**src/rtl/mips32_mem_arbiter_if.sv**
```systemverilog
// Bus bundle between the three memory requesters (fetch, data, loader), the
// arbiter and the single-ported program/data memory.
//
// Signal groups:
//   halted                          core halted; only the loader is served
//   if_*  req/addr -> gnt/rvalid    instruction fetch (read only)
//   d_*   req/we/addr/wdata -> gnt/rvalid   MEM-stage load/store port
//   ld_*  req/we/addr/wdata -> gnt/rvalid   program loader port
//   rdata                           shared read-return data
//   mem_* en/we/addr/wdata -> rdata memory array port
//   stall_cnt                       saturating count of denied fetch cycles
//
// Handshake: a requester raises *_req with its address/data and must hold all
// of them unchanged until the cycle in which *_gnt is 1; that cycle is the
// transfer. A granted read returns exactly one *_rvalid pulse, with data on
// rdata, in the following cycle. A granted write has no rvalid; the gnt pulse
// is its acknowledgement.
//
// Modports: slave = arbiter side, master = requesters/memory side.
interface mips32_mem_arbiter_if #(
  parameter int AW = 10,
  parameter int DW = 32,
  parameter int CW = 16
);
  logic          halted;

  logic          if_req;
  logic [AW-1:0] if_addr;
  logic          if_gnt;
  logic          if_rvalid;

  logic          d_req;
  logic          d_we;
  logic [AW-1:0] d_addr;
  logic [DW-1:0] d_wdata;
  logic          d_gnt;
  logic          d_rvalid;

  logic          ld_req;
  logic          ld_we;
  logic [AW-1:0] ld_addr;
  logic [DW-1:0] ld_wdata;
  logic          ld_gnt;
  logic          ld_rvalid;

  logic [DW-1:0] rdata;

  logic          mem_en;
  logic          mem_we;
  logic [AW-1:0] mem_addr;
  logic [DW-1:0] mem_wdata;
  logic [DW-1:0] mem_rdata;

  logic [CW-1:0] stall_cnt;

  modport slave (
    input  halted,
    input  if_req, if_addr,
    output if_gnt, if_rvalid,
    input  d_req, d_we, d_addr, d_wdata,
    output d_gnt, d_rvalid,
    input  ld_req, ld_we, ld_addr, ld_wdata,
    output ld_gnt, ld_rvalid,
    output rdata,
    output mem_en, mem_we, mem_addr, mem_wdata,
    input  mem_rdata,
    output stall_cnt
  );

  modport master (
    output halted,
    output if_req, if_addr,
    input  if_gnt, if_rvalid,
    output d_req, d_we, d_addr, d_wdata,
    input  d_gnt, d_rvalid,
    output ld_req, ld_we, ld_addr, ld_wdata,
    input  ld_gnt, ld_rvalid,
    input  rdata,
    input  mem_en, mem_we, mem_addr, mem_wdata,
    output mem_rdata,
    input  stall_cnt
  );
endinterface

```
**src/rtl/mips32_mem_arbiter.sv**
```systemverilog
// Arbiter for the single-ported 1024 x 32 unified program/data memory.
// Fixed priority (loader while halted; otherwise data over fetch) with a
// fetch anti-starvation counter, a registered read-return path and a
// saturating fetch-stall statistics counter.
//
// Ports:
//   clk1       single clock, all state updates on posedge
//   reset      synchronous, active-high
//   bus        mips32_mem_arbiter_if.slave (requesters + memory port)
//   owner_dbg  current read-return owner (0 none, 1 fetch, 2 data, 3 loader)
//
// The interface instance must be parameterised with the same AW/DW/CW.
module mips32_mem_arbiter #(
  parameter int AW         = 10,
  parameter int DW         = 32,
  parameter int STARVE_MAX = 4,
  parameter int CW         = 16
) (
  input  logic                       clk1,
  input  logic                       reset,
  mips32_mem_arbiter_if.slave        bus,
  output logic [1:0]                 owner_dbg
);

  localparam int SW = $clog2(STARVE_MAX + 1);
  localparam logic [SW-1:0] STARVE_LIM = SW'(STARVE_MAX);

  // Who receives the read data arriving from memory this cycle.
  typedef enum logic [1:0] {
    OWN_NONE = 2'd0,
    OWN_IF   = 2'd1,
    OWN_D    = 2'd2,
    OWN_LD   = 2'd3
  } owner_t;

  owner_t        owner_q, owner_d;
  logic [SW-1:0] starve_q;
  logic [CW-1:0] stall_q;

  logic          if_gnt_c, d_gnt_c, ld_gnt_c;
  logic          mem_en_c, mem_we_c;
  logic [AW-1:0] mem_addr_c;
  logic [DW-1:0] mem_wdata_c;

  // Grant selection. Reset forces all grants low so nothing reaches memory.
  always_comb begin
    if_gnt_c = 1'b0;
    d_gnt_c  = 1'b0;
    ld_gnt_c = 1'b0;
    if (!reset) begin
      if (bus.halted) begin
        ld_gnt_c = bus.ld_req;
      end else if (bus.if_req && (starve_q == STARVE_LIM)) begin
        // Fetch has lost to data too many times in a row.
        if_gnt_c = 1'b1;
      end else if (bus.d_req) begin
        d_gnt_c = 1'b1;
      end else if (bus.if_req) begin
        if_gnt_c = 1'b1;
      end
    end
  end

  // Memory port mux; fetch is always a read.
  always_comb begin
    mem_en_c    = if_gnt_c | d_gnt_c | ld_gnt_c;
    mem_we_c    = 1'b0;
    mem_addr_c  = '0;
    mem_wdata_c = '0;
    if (ld_gnt_c) begin
      mem_we_c    = bus.ld_we;
      mem_addr_c  = bus.ld_addr;
      mem_wdata_c = bus.ld_wdata;
    end else if (d_gnt_c) begin
      mem_we_c    = bus.d_we;
      mem_addr_c  = bus.d_addr;
      mem_wdata_c = bus.d_wdata;
    end else if (if_gnt_c) begin
      mem_addr_c  = bus.if_addr;
    end
  end

  // Read-return owner: next value is the port whose read is granted now.
  always_comb begin
    owner_d = OWN_NONE;
    if (ld_gnt_c && !bus.ld_we) begin
      owner_d = OWN_LD;
    end else if (d_gnt_c && !bus.d_we) begin
      owner_d = OWN_D;
    end else if (if_gnt_c) begin
      owner_d = OWN_IF;
    end
  end

  always_ff @(posedge clk1) begin
    if (reset) begin
      owner_q  <= OWN_NONE;
      starve_q <= '0;
      stall_q  <= '0;
    end else begin
      owner_q <= owner_d;

      // While halted neither fetch nor data can win, so the count is frozen.
      if (!bus.halted) begin
        if (if_gnt_c || !bus.if_req) begin
          starve_q <= '0;
        end else if (d_gnt_c && (starve_q != STARVE_LIM)) begin
          starve_q <= starve_q + SW'(1);
        end
      end

      if (bus.if_req && !if_gnt_c && (stall_q != '1)) begin
        stall_q <= stall_q + CW'(1);
      end
    end
  end

  assign bus.if_gnt    = if_gnt_c;
  assign bus.d_gnt     = d_gnt_c;
  assign bus.ld_gnt    = ld_gnt_c;

  assign bus.mem_en    = mem_en_c;
  assign bus.mem_we    = mem_we_c;
  assign bus.mem_addr  = mem_addr_c;
  assign bus.mem_wdata = mem_wdata_c;

  // Gating with reset drops a return that was in flight when reset arrived.
  assign bus.if_rvalid = !reset && (owner_q == OWN_IF);
  assign bus.d_rvalid  = !reset && (owner_q == OWN_D);
  assign bus.ld_rvalid = !reset && (owner_q == OWN_LD);
  assign bus.rdata     = (!reset && (owner_q != OWN_NONE)) ? bus.mem_rdata : '0;

  assign bus.stall_cnt = stall_q;
  assign owner_dbg     = owner_q;

endmodule
```
**src/flat_wrapper.sv**
```systemverilog
// flat-port wrapper written by rule: the top's interface ports become plain ports
module mips32_mem_arbiter_flat 
#(
  parameter int AW         = 10,
  parameter int DW         = 32,
  parameter int STARVE_MAX = 4,
  parameter int CW         = 16
)
  (clk1, reset, owner_dbg, bus_halted, bus_if_req, bus_if_addr, bus_if_gnt, bus_if_rvalid, bus_d_req, bus_d_we, bus_d_addr, bus_d_wdata, bus_d_gnt, bus_d_rvalid, bus_ld_req, bus_ld_we, bus_ld_addr, bus_ld_wdata, bus_ld_gnt, bus_ld_rvalid, bus_rdata, bus_mem_en, bus_mem_we, bus_mem_addr, bus_mem_wdata, bus_mem_rdata, bus_stall_cnt);
  mips32_mem_arbiter_if #(.AW(AW), .DW(DW), .CW(CW)) bus_i ();
  input  logic clk1;
  input  logic reset;
  output logic [1:0] owner_dbg;
  input wire logic [$bits(bus_i.halted)-1:0] bus_halted;
  input wire logic [$bits(bus_i.if_req)-1:0] bus_if_req;
  input wire logic [$bits(bus_i.if_addr)-1:0] bus_if_addr;
  output wire logic [$bits(bus_i.if_gnt)-1:0] bus_if_gnt;
  output wire logic [$bits(bus_i.if_rvalid)-1:0] bus_if_rvalid;
  input wire logic [$bits(bus_i.d_req)-1:0] bus_d_req;
  input wire logic [$bits(bus_i.d_we)-1:0] bus_d_we;
  input wire logic [$bits(bus_i.d_addr)-1:0] bus_d_addr;
  input wire logic [$bits(bus_i.d_wdata)-1:0] bus_d_wdata;
  output wire logic [$bits(bus_i.d_gnt)-1:0] bus_d_gnt;
  output wire logic [$bits(bus_i.d_rvalid)-1:0] bus_d_rvalid;
  input wire logic [$bits(bus_i.ld_req)-1:0] bus_ld_req;
  input wire logic [$bits(bus_i.ld_we)-1:0] bus_ld_we;
  input wire logic [$bits(bus_i.ld_addr)-1:0] bus_ld_addr;
  input wire logic [$bits(bus_i.ld_wdata)-1:0] bus_ld_wdata;
  output wire logic [$bits(bus_i.ld_gnt)-1:0] bus_ld_gnt;
  output wire logic [$bits(bus_i.ld_rvalid)-1:0] bus_ld_rvalid;
  output wire logic [$bits(bus_i.rdata)-1:0] bus_rdata;
  output wire logic [$bits(bus_i.mem_en)-1:0] bus_mem_en;
  output wire logic [$bits(bus_i.mem_we)-1:0] bus_mem_we;
  output wire logic [$bits(bus_i.mem_addr)-1:0] bus_mem_addr;
  output wire logic [$bits(bus_i.mem_wdata)-1:0] bus_mem_wdata;
  input wire logic [$bits(bus_i.mem_rdata)-1:0] bus_mem_rdata;
  output wire logic [$bits(bus_i.stall_cnt)-1:0] bus_stall_cnt;
  assign bus_i.halted = bus_halted;
  assign bus_i.if_req = bus_if_req;
  assign bus_i.if_addr = bus_if_addr;
  assign bus_if_gnt = bus_i.if_gnt;
  assign bus_if_rvalid = bus_i.if_rvalid;
  assign bus_i.d_req = bus_d_req;
  assign bus_i.d_we = bus_d_we;
  assign bus_i.d_addr = bus_d_addr;
  assign bus_i.d_wdata = bus_d_wdata;
  assign bus_d_gnt = bus_i.d_gnt;
  assign bus_d_rvalid = bus_i.d_rvalid;
  assign bus_i.ld_req = bus_ld_req;
  assign bus_i.ld_we = bus_ld_we;
  assign bus_i.ld_addr = bus_ld_addr;
  assign bus_i.ld_wdata = bus_ld_wdata;
  assign bus_ld_gnt = bus_i.ld_gnt;
  assign bus_ld_rvalid = bus_i.ld_rvalid;
  assign bus_rdata = bus_i.rdata;
  assign bus_mem_en = bus_i.mem_en;
  assign bus_mem_we = bus_i.mem_we;
  assign bus_mem_addr = bus_i.mem_addr;
  assign bus_mem_wdata = bus_i.mem_wdata;
  assign bus_i.mem_rdata = bus_mem_rdata;
  assign bus_stall_cnt = bus_i.stall_cnt;
  mips32_mem_arbiter #(.AW(AW), .DW(DW), .STARVE_MAX(STARVE_MAX), .CW(CW)) u_core (.clk1(clk1), .reset(reset), .bus(bus_i), .owner_dbg(owner_dbg));
endmodule
```
**config.mk**
```make
export PLATFORM = asap7
export DESIGN_NAME = mips32_mem_arbiter_flat
export DESIGN_NICKNAME = d
export VERILOG_FILES = /design/src/rtl/mips32_mem_arbiter_if.sv /design/src/rtl/mips32_mem_arbiter.sv /design/src/flat_wrapper.sv
export SDC_FILE = /design/constraint.sdc
export NUM_CORES = 1
export LEC_CHECK = 0
export ABC_AREA = 1
export BUFFER_PORTS_ARGS = -buffer_cell BUFx2_ASAP7_75t_R
export CAP_MARGIN = 20
export CORE_UTILIZATION = 36
export CORNER = WC
export DETAILED_ROUTE_END_ITERATION = 8
export GPL_ROUTABILITY_DRIVEN = 0
export PLACE_DENSITY_LB_ADDON = 0.12
export SETUP_SLACK_MARGIN = 50.0
export SLEW_MARGIN = 0
export SYNTH_ARGS = -nofsm -noshare
export SYNTH_HDL_FRONTEND = slang
export SYNTH_SLANG_ARGS = --single-unit
```
**constraint.sdc**
```tcl
# times in ps, capacitances in fF
create_clock -name clk1 -period 395 [get_ports clk1]
set_input_delay 19.75 -clock clk1 [delete_from_list [all_inputs] [get_ports clk1]]
set_output_delay 19.75 -clock clk1 [all_outputs]
set_load 0.5 [all_outputs]
```
# After elaboration in Yosys (flattened, before gate mapping)
# Index checks and enable logic that the tools add are counted.
dict set report op_classes {
  n_bitwise 3
  n_addsub 2
  mux 24
  n_reduce_logical 19
  eq_ne 6
}
# operator count
set op_table {}
lappend op_table {{$mux W32} 3}
lappend op_table {{$mux W10} 3}
lappend op_table {{$add A16 B1 Y16 const B} 1}
lappend op_table {{$ne A16 B16 Y1 const B} 1}
lappend op_table {{$mux W1} 14}
lappend op_table {{$logic_and A1 B1 Y1} 10}
lappend op_table {{$mux W3} 2}
lappend op_table {{$logic_not A1 Y1} 5}
lappend op_table {{$eq A2 B2 Y1 const B} 2}
lappend op_table {{$mux W2} 2}
lappend op_table {{$reduce_bool A2 Y1} 2}
lappend op_table {{$add A3 B1 Y3 const B} 1}
lappend op_table {{$eq A3 B3 Y1 const B} 1}
lappend op_table {{$ne A3 B3 Y1 const B} 1}
lappend op_table {{$eq A2 B1 Y1 const B} 1}
lappend op_table {{$or A1 B1 Y1} 2}
lappend op_table {{$reduce_and A2 Y1} 1}
lappend op_table {{$logic_or A1 B1 Y1} 1}
lappend op_table {{$not A1 Y1} 1}
dict set report word_totals {
  output_inout_bits 100
  in_bits 134
  elab_cells 57
  ff_bits 21
}

# Logic depth before layout (Yosys ltp)
# Gate-level depths: netlist of the first run.
dict set report depth {
  depth_word 8
  mapped_depth 9
  mapped_depth_nobuf 9
}

# Worst setup path before layout of the first run
# OpenSTA, ideal clock, no wires.
dict set report synth_path {
  path_type {flip-flop to flip-flop}
  start {register u_core.stall_q[4], in the netlist u_core.bus.stall_cnt[4]}
  end {register u_core.stall_q[11], in the netlist u_core.bus.stall_cnt[11]}
  setup_slack_ps 11.3
  n_path_buf 0
  period_less_slack_ps 383.7
  setup_ps 29.7
  stages_incl_launch_ff 9
  arrival_ps 354.0
  required_ps 365.3
  cell_sequence {DFFHQNx1 NOR2x2 NAND2x1 NOR2x2 NAND2x2 NAND2x2 NOR2x1 NOR2x1 NOR2x1}
}
dict set report synth_via {
  elab_chain_cells 2
  word_cells_on_any_way 3
  cone_classes {add/sub: 1; eq/ne: 1; reduce/logical: 1}
}
# element line
set synth_lines {}
lappend synth_lines {{start, declared} mips32_mem_arbiter.sv:38} ;# logic [CW-1:0] stall_q;
lappend synth_lines {{start signal, assigned} mips32_mem_arbiter.sv:113} ;# stall_q <= stall_q + CW'(1);
lappend synth_lines {{branches (longest 2 deep; another with $add A16 B1 Y16)} --}
# Parallel ways; which one is timed is not known.
# A chain may end at the register's enable or synchronous reset.

# Worst setup path after layout of the first run
dict set report layout_path {
  start {register u_core.starve_q[0]}
  end {output port bus_mem_wdata[10]}
}
dict set report layout_via {
  elab_chain_cells 7
}
# element line
set layout_lines {}
lappend layout_lines {{start, declared} mips32_mem_arbiter.sv:37} ;# logic [SW-1:0] starve_q;
lappend layout_lines {{start signal, assigned} mips32_mem_arbiter.sv:108} ;# starve_q <= starve_q + SW'(1);
lappend layout_lines {{$eq A3 B3 Y1} mips32_mem_arbiter.sv:53} ;# end else if (bus.if_req && (starve_q == STARVE_LIM)) begin
lappend layout_lines {{$logic_and A1 B1 Y1} mips32_mem_arbiter.sv:53}
lappend layout_lines {{$mux W1} mips32_mem_arbiter.sv:53}
lappend layout_lines {{$mux W1} mips32_mem_arbiter.sv:51} ;# if (bus.halted) begin
lappend layout_lines {{$mux W1} mips32_mem_arbiter.sv:50} ;# if (!reset) begin
lappend layout_lines {{$mux W32} mips32_mem_arbiter.sv:74} ;# end else if (d_gnt_c) begin
lappend layout_lines {{$mux W32} mips32_mem_arbiter.sv:70} ;# if (ld_gnt_c) begin
lappend layout_lines {{end, declared} flat_wrapper.sv:35} ;# output wire logic [$bits(bus_i.mem_wdata)-1:0] bus_mem_wdata;
# Every way passes these cells.

==> impl_metrics.json, run 1 <==
{
  "status": "complete, but fails checks",
  "violations": "negative setup slack",
  "setup_slack_ps": -21.35,
  "drv_slew": 0,
  "place_ws_ps": 11.03,
  "hp-class": "input pin to flip-flop",
  "worst_path_max_delay_cell": "DFFHQNx1",
  "tightest_slew_ps": 165.3,
  "cp-end-kind": "primary output",
  "synth_flop_cell": "DFFHQNx1",
  "slew_headroom_pct": 48.34,
  "synth_top_cell_area_share_pct": 19.70,
  "syn_avg_cell_area_um2": 0.1130,
  "arrival_ps": 397,
  "crit_chain": "NAND2x1 > NOR2x1 > AO21x1 > INVx2 > BUFx6f > AO22x1 > BUFx3",
  "maxCapViolations": 0,
  "synth_fp_nets": 409,
  "finClkSkew_ps": 7.111,
  "powerDensity_nw_per_um2": 2421,
  "clk_pin_slew_ps": 58,
  "netlist_top_cells_area": "DFFHQNx1, AO22x1, AND2x2",
  "grt_pass1_vias": 3687,
  "drive_gt1_share_pct": 68.25,
  "rrSetupSlack_ps": 19,
  "hold_viol": 0,
  "ir_drop_mv": 1.034,
  "numPortBuffers": 233,
  "crit_type": "flip-flop to primary output",
  "firstDrtPassIters": 2,
  "drt-wirelength-per-cell_um": 1.872,
  "die_h_um": 11.29,
  "diodes": 0,
  "initial_core_util_pct": 36.67,
  "cts_root_buffer": "BUFx2",
  "cp_max_fo": 25,
  "grt_util_all_layers_pct": 10.77,
  "finish.utilization_pct": 65.00,
  "gr-total-overflow": 0,
  "insertion_delay_ps": 71,
  "wl_um": 1153,
  "synthCells": 275,
  "clock-sinks": 21,
  "slowest_delay_ps": 97,
  "cts_buffers": 3,
  "timing.critical_path.from": "u_core.starve_q[0]$_SDFFE_PP0P_",
  "cp_data_required_time_ps": 375,
  "drc": 0,
  "r2r_end": "u_core.bus.stall_cnt[11]$_SDFFE_PP0P_",
  "reg2reg_depth": 9,
  "die_width_um": 11.29,
  "synth_warnings": 1,
  "regToRegStartpoint": "u_core.bus.stall_cnt[13]$_SDFFE_PP0P_",
  "synth_top_cell_by_area": "DFFHQNx1",
  "clock_path_buffers": 2,
  "syn2layout_area_growth_pct": 77.25,
  "yosysMostFrequentCell": "AND2x2",
  "seq_area_frac_synth_pct": 19.70,
  "setup_viol": 44,
  "rsz0062_at_grt": "true",
  "pin_count": 234,
  "ys_types": 23,
  "period_needed_ps": 416.3,
  "ant_nets": 0,
  "place_hpwl_um": 980.8,
  "syn_area_um2": 31.09,
  "p_leak_nw": 854.1,
  "post_drt_via_cell_ratio": 5.904,
  "setup-tns-final_ps": -735.4,
  "cts_tree": "done",
  "core_um2": 84.77,
  "h-tree-depth": 1,
  "synth_async_sr_flop_share_pct": 0,
  "rows": 34,
  "die_area_um2": 127.5,
  "holdWs_ps": 7.069,
  "grt_max_degree": 26,
  "crit_path_start_kind": "flip-flop",
  "fin_crit_sh_pct": 105.4,
  "grt_pass1_wl_um": 1745,
  "max_freq_ghz": 2.402,
  "vias": 3637,
  "critPathCapture": "bus_mem_wdata[10]",
  "final_nets": 683,
  "synth-seq-cells": 21,
  "synth_top_cells_by_count": "AND2x2, AO22x1, NAND2x1, AO21x1, INVx1",
  "first_iter_violations": 27
}
-- report_power, final --
| group | total (mW) | internal [mW] | leakage (nW) | switching, mW |
|---|---|---|---|---|
| Clock | 0.0234 | 0.00805 | 3.77 | 0.0153 |
| Sequential | 0.0512 | 0.0504 | 53.8 | 0.000778 |
| Combinational | 0.0588 | 0.0364 | 797 | 0.0216 |
| Total | 0.133 | 0.0948 | 854 | 0.0377 |
-- per-stage QoR --
step / area, um2 / cells / total power [mW]
global placement: 51.19 / 586 / 0.1058
global route: 55.10 / 616 / 0.1379
floorplan: 31.51 / 275 / 0.07605
CTS: 54.33 / 612 / 0.1321
finish: 55.10 / 616 / 0.1334
detailed placement: 51.19 / 586 / 0.1061
-- worst max-delay path, delay by kind of cell, from the launching register on --
kind	cells	cell delay, ps
AOI/OAI and AO/OA	2	78
buffers and inverters	3	89
and+or+nand+nor	2	58
DFF	1	97
-- repair_timing --
item | in CTS | in global routing
hold buffers | 5 | 0
endpoints found under the setup margin | 94 | 95
gates resized for setup | 42 | 33
gates cloned | 5 | 0
setup buffers | 12 | 4
hold endpoints to repair | 5 | 0
pin swaps | 22 | 45
-- kinds of logic (layout without fill, tap and decap cells) --
kind of cell	count (synthesis)	after routing	share of synthesized area, %
buffers and inverters	43	313	8.724
AO/OA/AOI/OAI	85	88	31.05
AND/OR/NAND/NOR	117	117	35.88
flip-flops	21	21	19.70
XOR/XNOR	9	9	4.644
-- registers in the layout, summed over array words and instances (netlist names) --
| register | count |
|---|---|
| u_core.owner_dbg | 2 |
| u_core.bus.stall_cnt | 16 |
| u_core.starve_q | 3 |
-- per-layer routing --
layer  GRT usage (%)  wire length (um)  share of wire, %
M7                 0                 0                 0
M6                 0                 0                 0
M5             4.155               103               8.9
M4             7.846               184                16
M3             20.74               491                43
M2             20.23               373                32
-- worst min path at each step --
stage,start,cells past startpoint,to
global placement,bus_d_we,3,u_core.owner_dbg[1]$_SDFF_PP0_
CTS,bus_ld_we,4,u_core.owner_dbg[0]$_SDFF_PP0_
global route,bus_ld_we,4,u_core.owner_dbg[0]$_SDFF_PP0_
finish,bus_ld_we,4,u_core.owner_dbg[0]$_SDFF_PP0_
floorplan,bus_d_we,2,u_core.owner_dbg[1]$_SDFF_PP0_
detailed placement,bus_d_we,3,u_core.owner_dbg[1]$_SDFF_PP0_
-- cell type report --
class	count	area, um2
repair buffers	282	21.81
inverters	27	1.356
multi-input cells	214	23.53
clock buffers	4	0.2916
fillers	508	29.67
flip-flops and latches	21	6.124
well taps	68	1.983
-- cell usage in the layout, fill, tap and decap left out --
master    instances
BUFx2           224
BUFx3            56
AND2x2           45
AO22x1           34
AO21x1           24
INVx1            21
DFFHQNx1         21
NOR2x1           19
NAND2x1          18
AOI21x1          15
NAND2x2          12
OAI21x1           8
AND3x1            8
XOR2x2            8
OA21x2            7
BUFx6f            6
INVx2             5
NOR2x2            5
NAND3x1           3
NOR3x2            2
NOR3x1            2
AND3x4            1
OR3x1             1
INVx8             1
AND3x2            1
XNOR2x2           1
Note: power is estimated with default switching activity, not from simulation.
==> run 2: changes to the inputs <==
- CTS_CLUSTER_SIZE: unset -> 25
- SETUP_SLACK_MARGIN: 50.0 -> 20.0
==> run 2 against run 1 <==
Compared with the run above: the flow still finishes with violations (negative setup slack); sequential power barely moved; flip-flop and latch count unchanged; combinational power down 0.7%; maximum frequency decreased by 1.2%; die area unchanged; largest power group unchanged; highest routed layer unchanged.
==> impl_metrics.json, run 2 (synthesized netlist as in run 1, its figures left out) <==
{
  "core_um2": 84.77,
  "rows": 34,
  "ir_drop_mv": 1.211,
  "finish.utilization_pct": 63.81,
  "cts_buffers": 3,
  "firstDrtPassIters": 3,
  "crit_path_start_kind": "flip-flop",
  "place_hpwl_um": 1002,
  "p_sw_mw": 0.03834,
  "place_ws_ps": 7.482,
  "arrival_ps": 402,
  "p_clk_share_pct": 21.6,
  "powerDensity_nw_per_um2": 2581,
  "cts_root_buffer": "BUFx2",
  "max_freq_ghz": 2.372,
  "cp_data_required_time_ps": 375,
  "wl_um": 1217,
  "die_width_um": 11.29,
  "fin_crit_sh_pct": 106.7,
  "slowest_delay_ps": 95,
  "status": "complete, but fails checks",
  "vias": 3688,
  "drive_gt1_share_pct": 67.47,
  "crit_buf_inv": 3,
  "drv_slew": 0,
  "crit_family": "buffers and inverters",
  "clock-sinks": 21,
  "period_needed_ps": 421.5,
  "pin_count": 234,
  "m2_length_um": 389,
  "grt_pass1_wl_um": 1757,
  "dpl_cell_area_um2": 50.64,
  "fin_cells": 609,
  "drt-wirelength-per-cell_um": 1.998,
  "die_area_um2": 127.5,
  "maxCapViolations": 0,
  "crit_chain": "NAND2x1 > NOR2x1 > AO21x1 > INVx3 > BUFx4f > AO22x1 > BUFx2",
  "largest_register_ffs": 16,
  "finClkSkew_ps": 8.499,
  "holdWs_ps": 6.033,
  "final_nets": 676,
  "violations": "negative setup slack",
  "slew_headroom_pct": 64.48,
  "clock_path_buffers": 2,
  "grt_max_degree": 28,
  "mostFrequentLayoutCells": "BUFx2, AND2x2, AO22x1",
  "cts_tree": "done",
  "hp-class": "input pin to flip-flop",
  "first_iter_violations": 44,
  "insertion_delay_ps": 72,
  "setup_viol": 44,
  "setup_slack_ps": -26.52,
  "p_leak_nw": 828.3,
  "drc": 0,
  "cp-end-kind": "primary output",
  "crit_type": "flip-flop to primary output",
  "route.m3.wl_um": 507,
  "p_seq_share_pct": 36.6,
  "routed.top_layer": "M5",
  "tightest_slew_ps": 113.7,
  "syn2layout_area_growth_pct": 74.01,
  "diodes": 0,
  "gr-total-overflow": 0,
  "initial_core_util_pct": 36.67,
  "rsz0062_at_grt": "true",
  "ant_nets": 0,
  "die_h_um": 11.29,
  "combPwrFrac_pct": 41.8,
  "layout_commonest_cell": "BUFx2",
  "intPower_mw": 0.1005,
  "m4_length_um": 210,
  "numPortBuffers": 233,
  "placed_cells": 583,
  "worst_path_max_delay_cell": "DFFHQNx1",
  "post-route-cell-area_um2": 54.09,
  "post_drt_via_cell_ratio": 6.056,
  "p_sw_share_pct": 27.46,
  "grt_pass1_vias": 3540,
  "clk_pin_slew_ps": 61,
  "hold_viol": 0,
  "h-tree-depth": 1,
  "cp_max_fo": 11,
  "grt_util_all_layers_pct": 10.94
}
## run 2: cell types whose count changed in the layout (fill, tap and decap cells not counted), sizes merged
cell,previous run,this run
BUF,286,279
## run 2: through the flow
stage | setup TNS, ps | total power, mW
floorplan | 0 | 0.07575
global placement | 0 | 0.1057
detailed placement | 0 | 0.1061
CTS | -1032 | 0.1387
global route | -1617 | 0.1439
finish | -925.1 | 0.1396
## run 2: area by class of cell
class                      count  area (um2)
tap                           68       1.983
clock buffer                   4      0.4228
inverter                      27       1.356
multi-input combinational    214       23.09
sequential                    21       6.124
timing repair buffer         275       21.11
fill                         457       30.68
## run 2: worst reg2reg max path, stage delays in order (launching register included)
cell and delay (ps):
DFFHQNx1 105, NOR2x2 28, NAND2x2 23, BUFx3 37, BUFx2 31, XOR2x2 47, AND3x1 36, OA21x2 31
## run 2: worst paths after layout
path | start | endpoint | slack (ps) | depth (start not counted)
max | u_core.starve_q[1]$_SDFFE_PP0P_ | bus_mem_wdata[22] | -27 | 7
min | bus_ld_we | u_core.owner_dbg[0]$_SDFF_PP0_ | 6 | 4
max reg2reg | u_core.bus.stall_cnt[3]$_SDFFE_PP0P_ | u_core.bus.stall_cnt[4]$_SDFFE_PP0P_ | 35 | 7
min reg2reg | u_core.bus.stall_cnt[15]$_SDFFE_PP0P_ | u_core.bus.stall_cnt[15]$_SDFFE_PP0P_ | 89 | 1
## run 2: repair_timing
item / 4_1_cts / 5_1_grt
setup endpoints to repair: 86 / 93
setup buffers: 8 / 3
gates resized for setup: 31 / 17
hold buffers: 4 / 0
pin swaps: 7 / 7
hold endpoints to repair: 3 / 0
cloned: 5 / 2
## run 2: power by group through the flow
stage          clock (mW)  sequential [mW]  combinational [mW]
3_3_place_gp            0           0.0534              0.0523
5_1_grt            0.0315           0.0512              0.0612
3_5_place_dp            0           0.0534              0.0527
2_1_floorplan           0           0.0535              0.0223
4_1_cts            0.0304           0.0511              0.0572
6_report           0.0301           0.0511              0.0584
## run 2: metal layers
layer | track usage, % | vias to the layer above
M7 | 0 | -
M6 | 0 | 0
M5 | 4.524 | 0
M4 | 7.943 | 129
M3 | 19.60 | 337
M2 | 22.00 | 1767
M1 | - | 1455
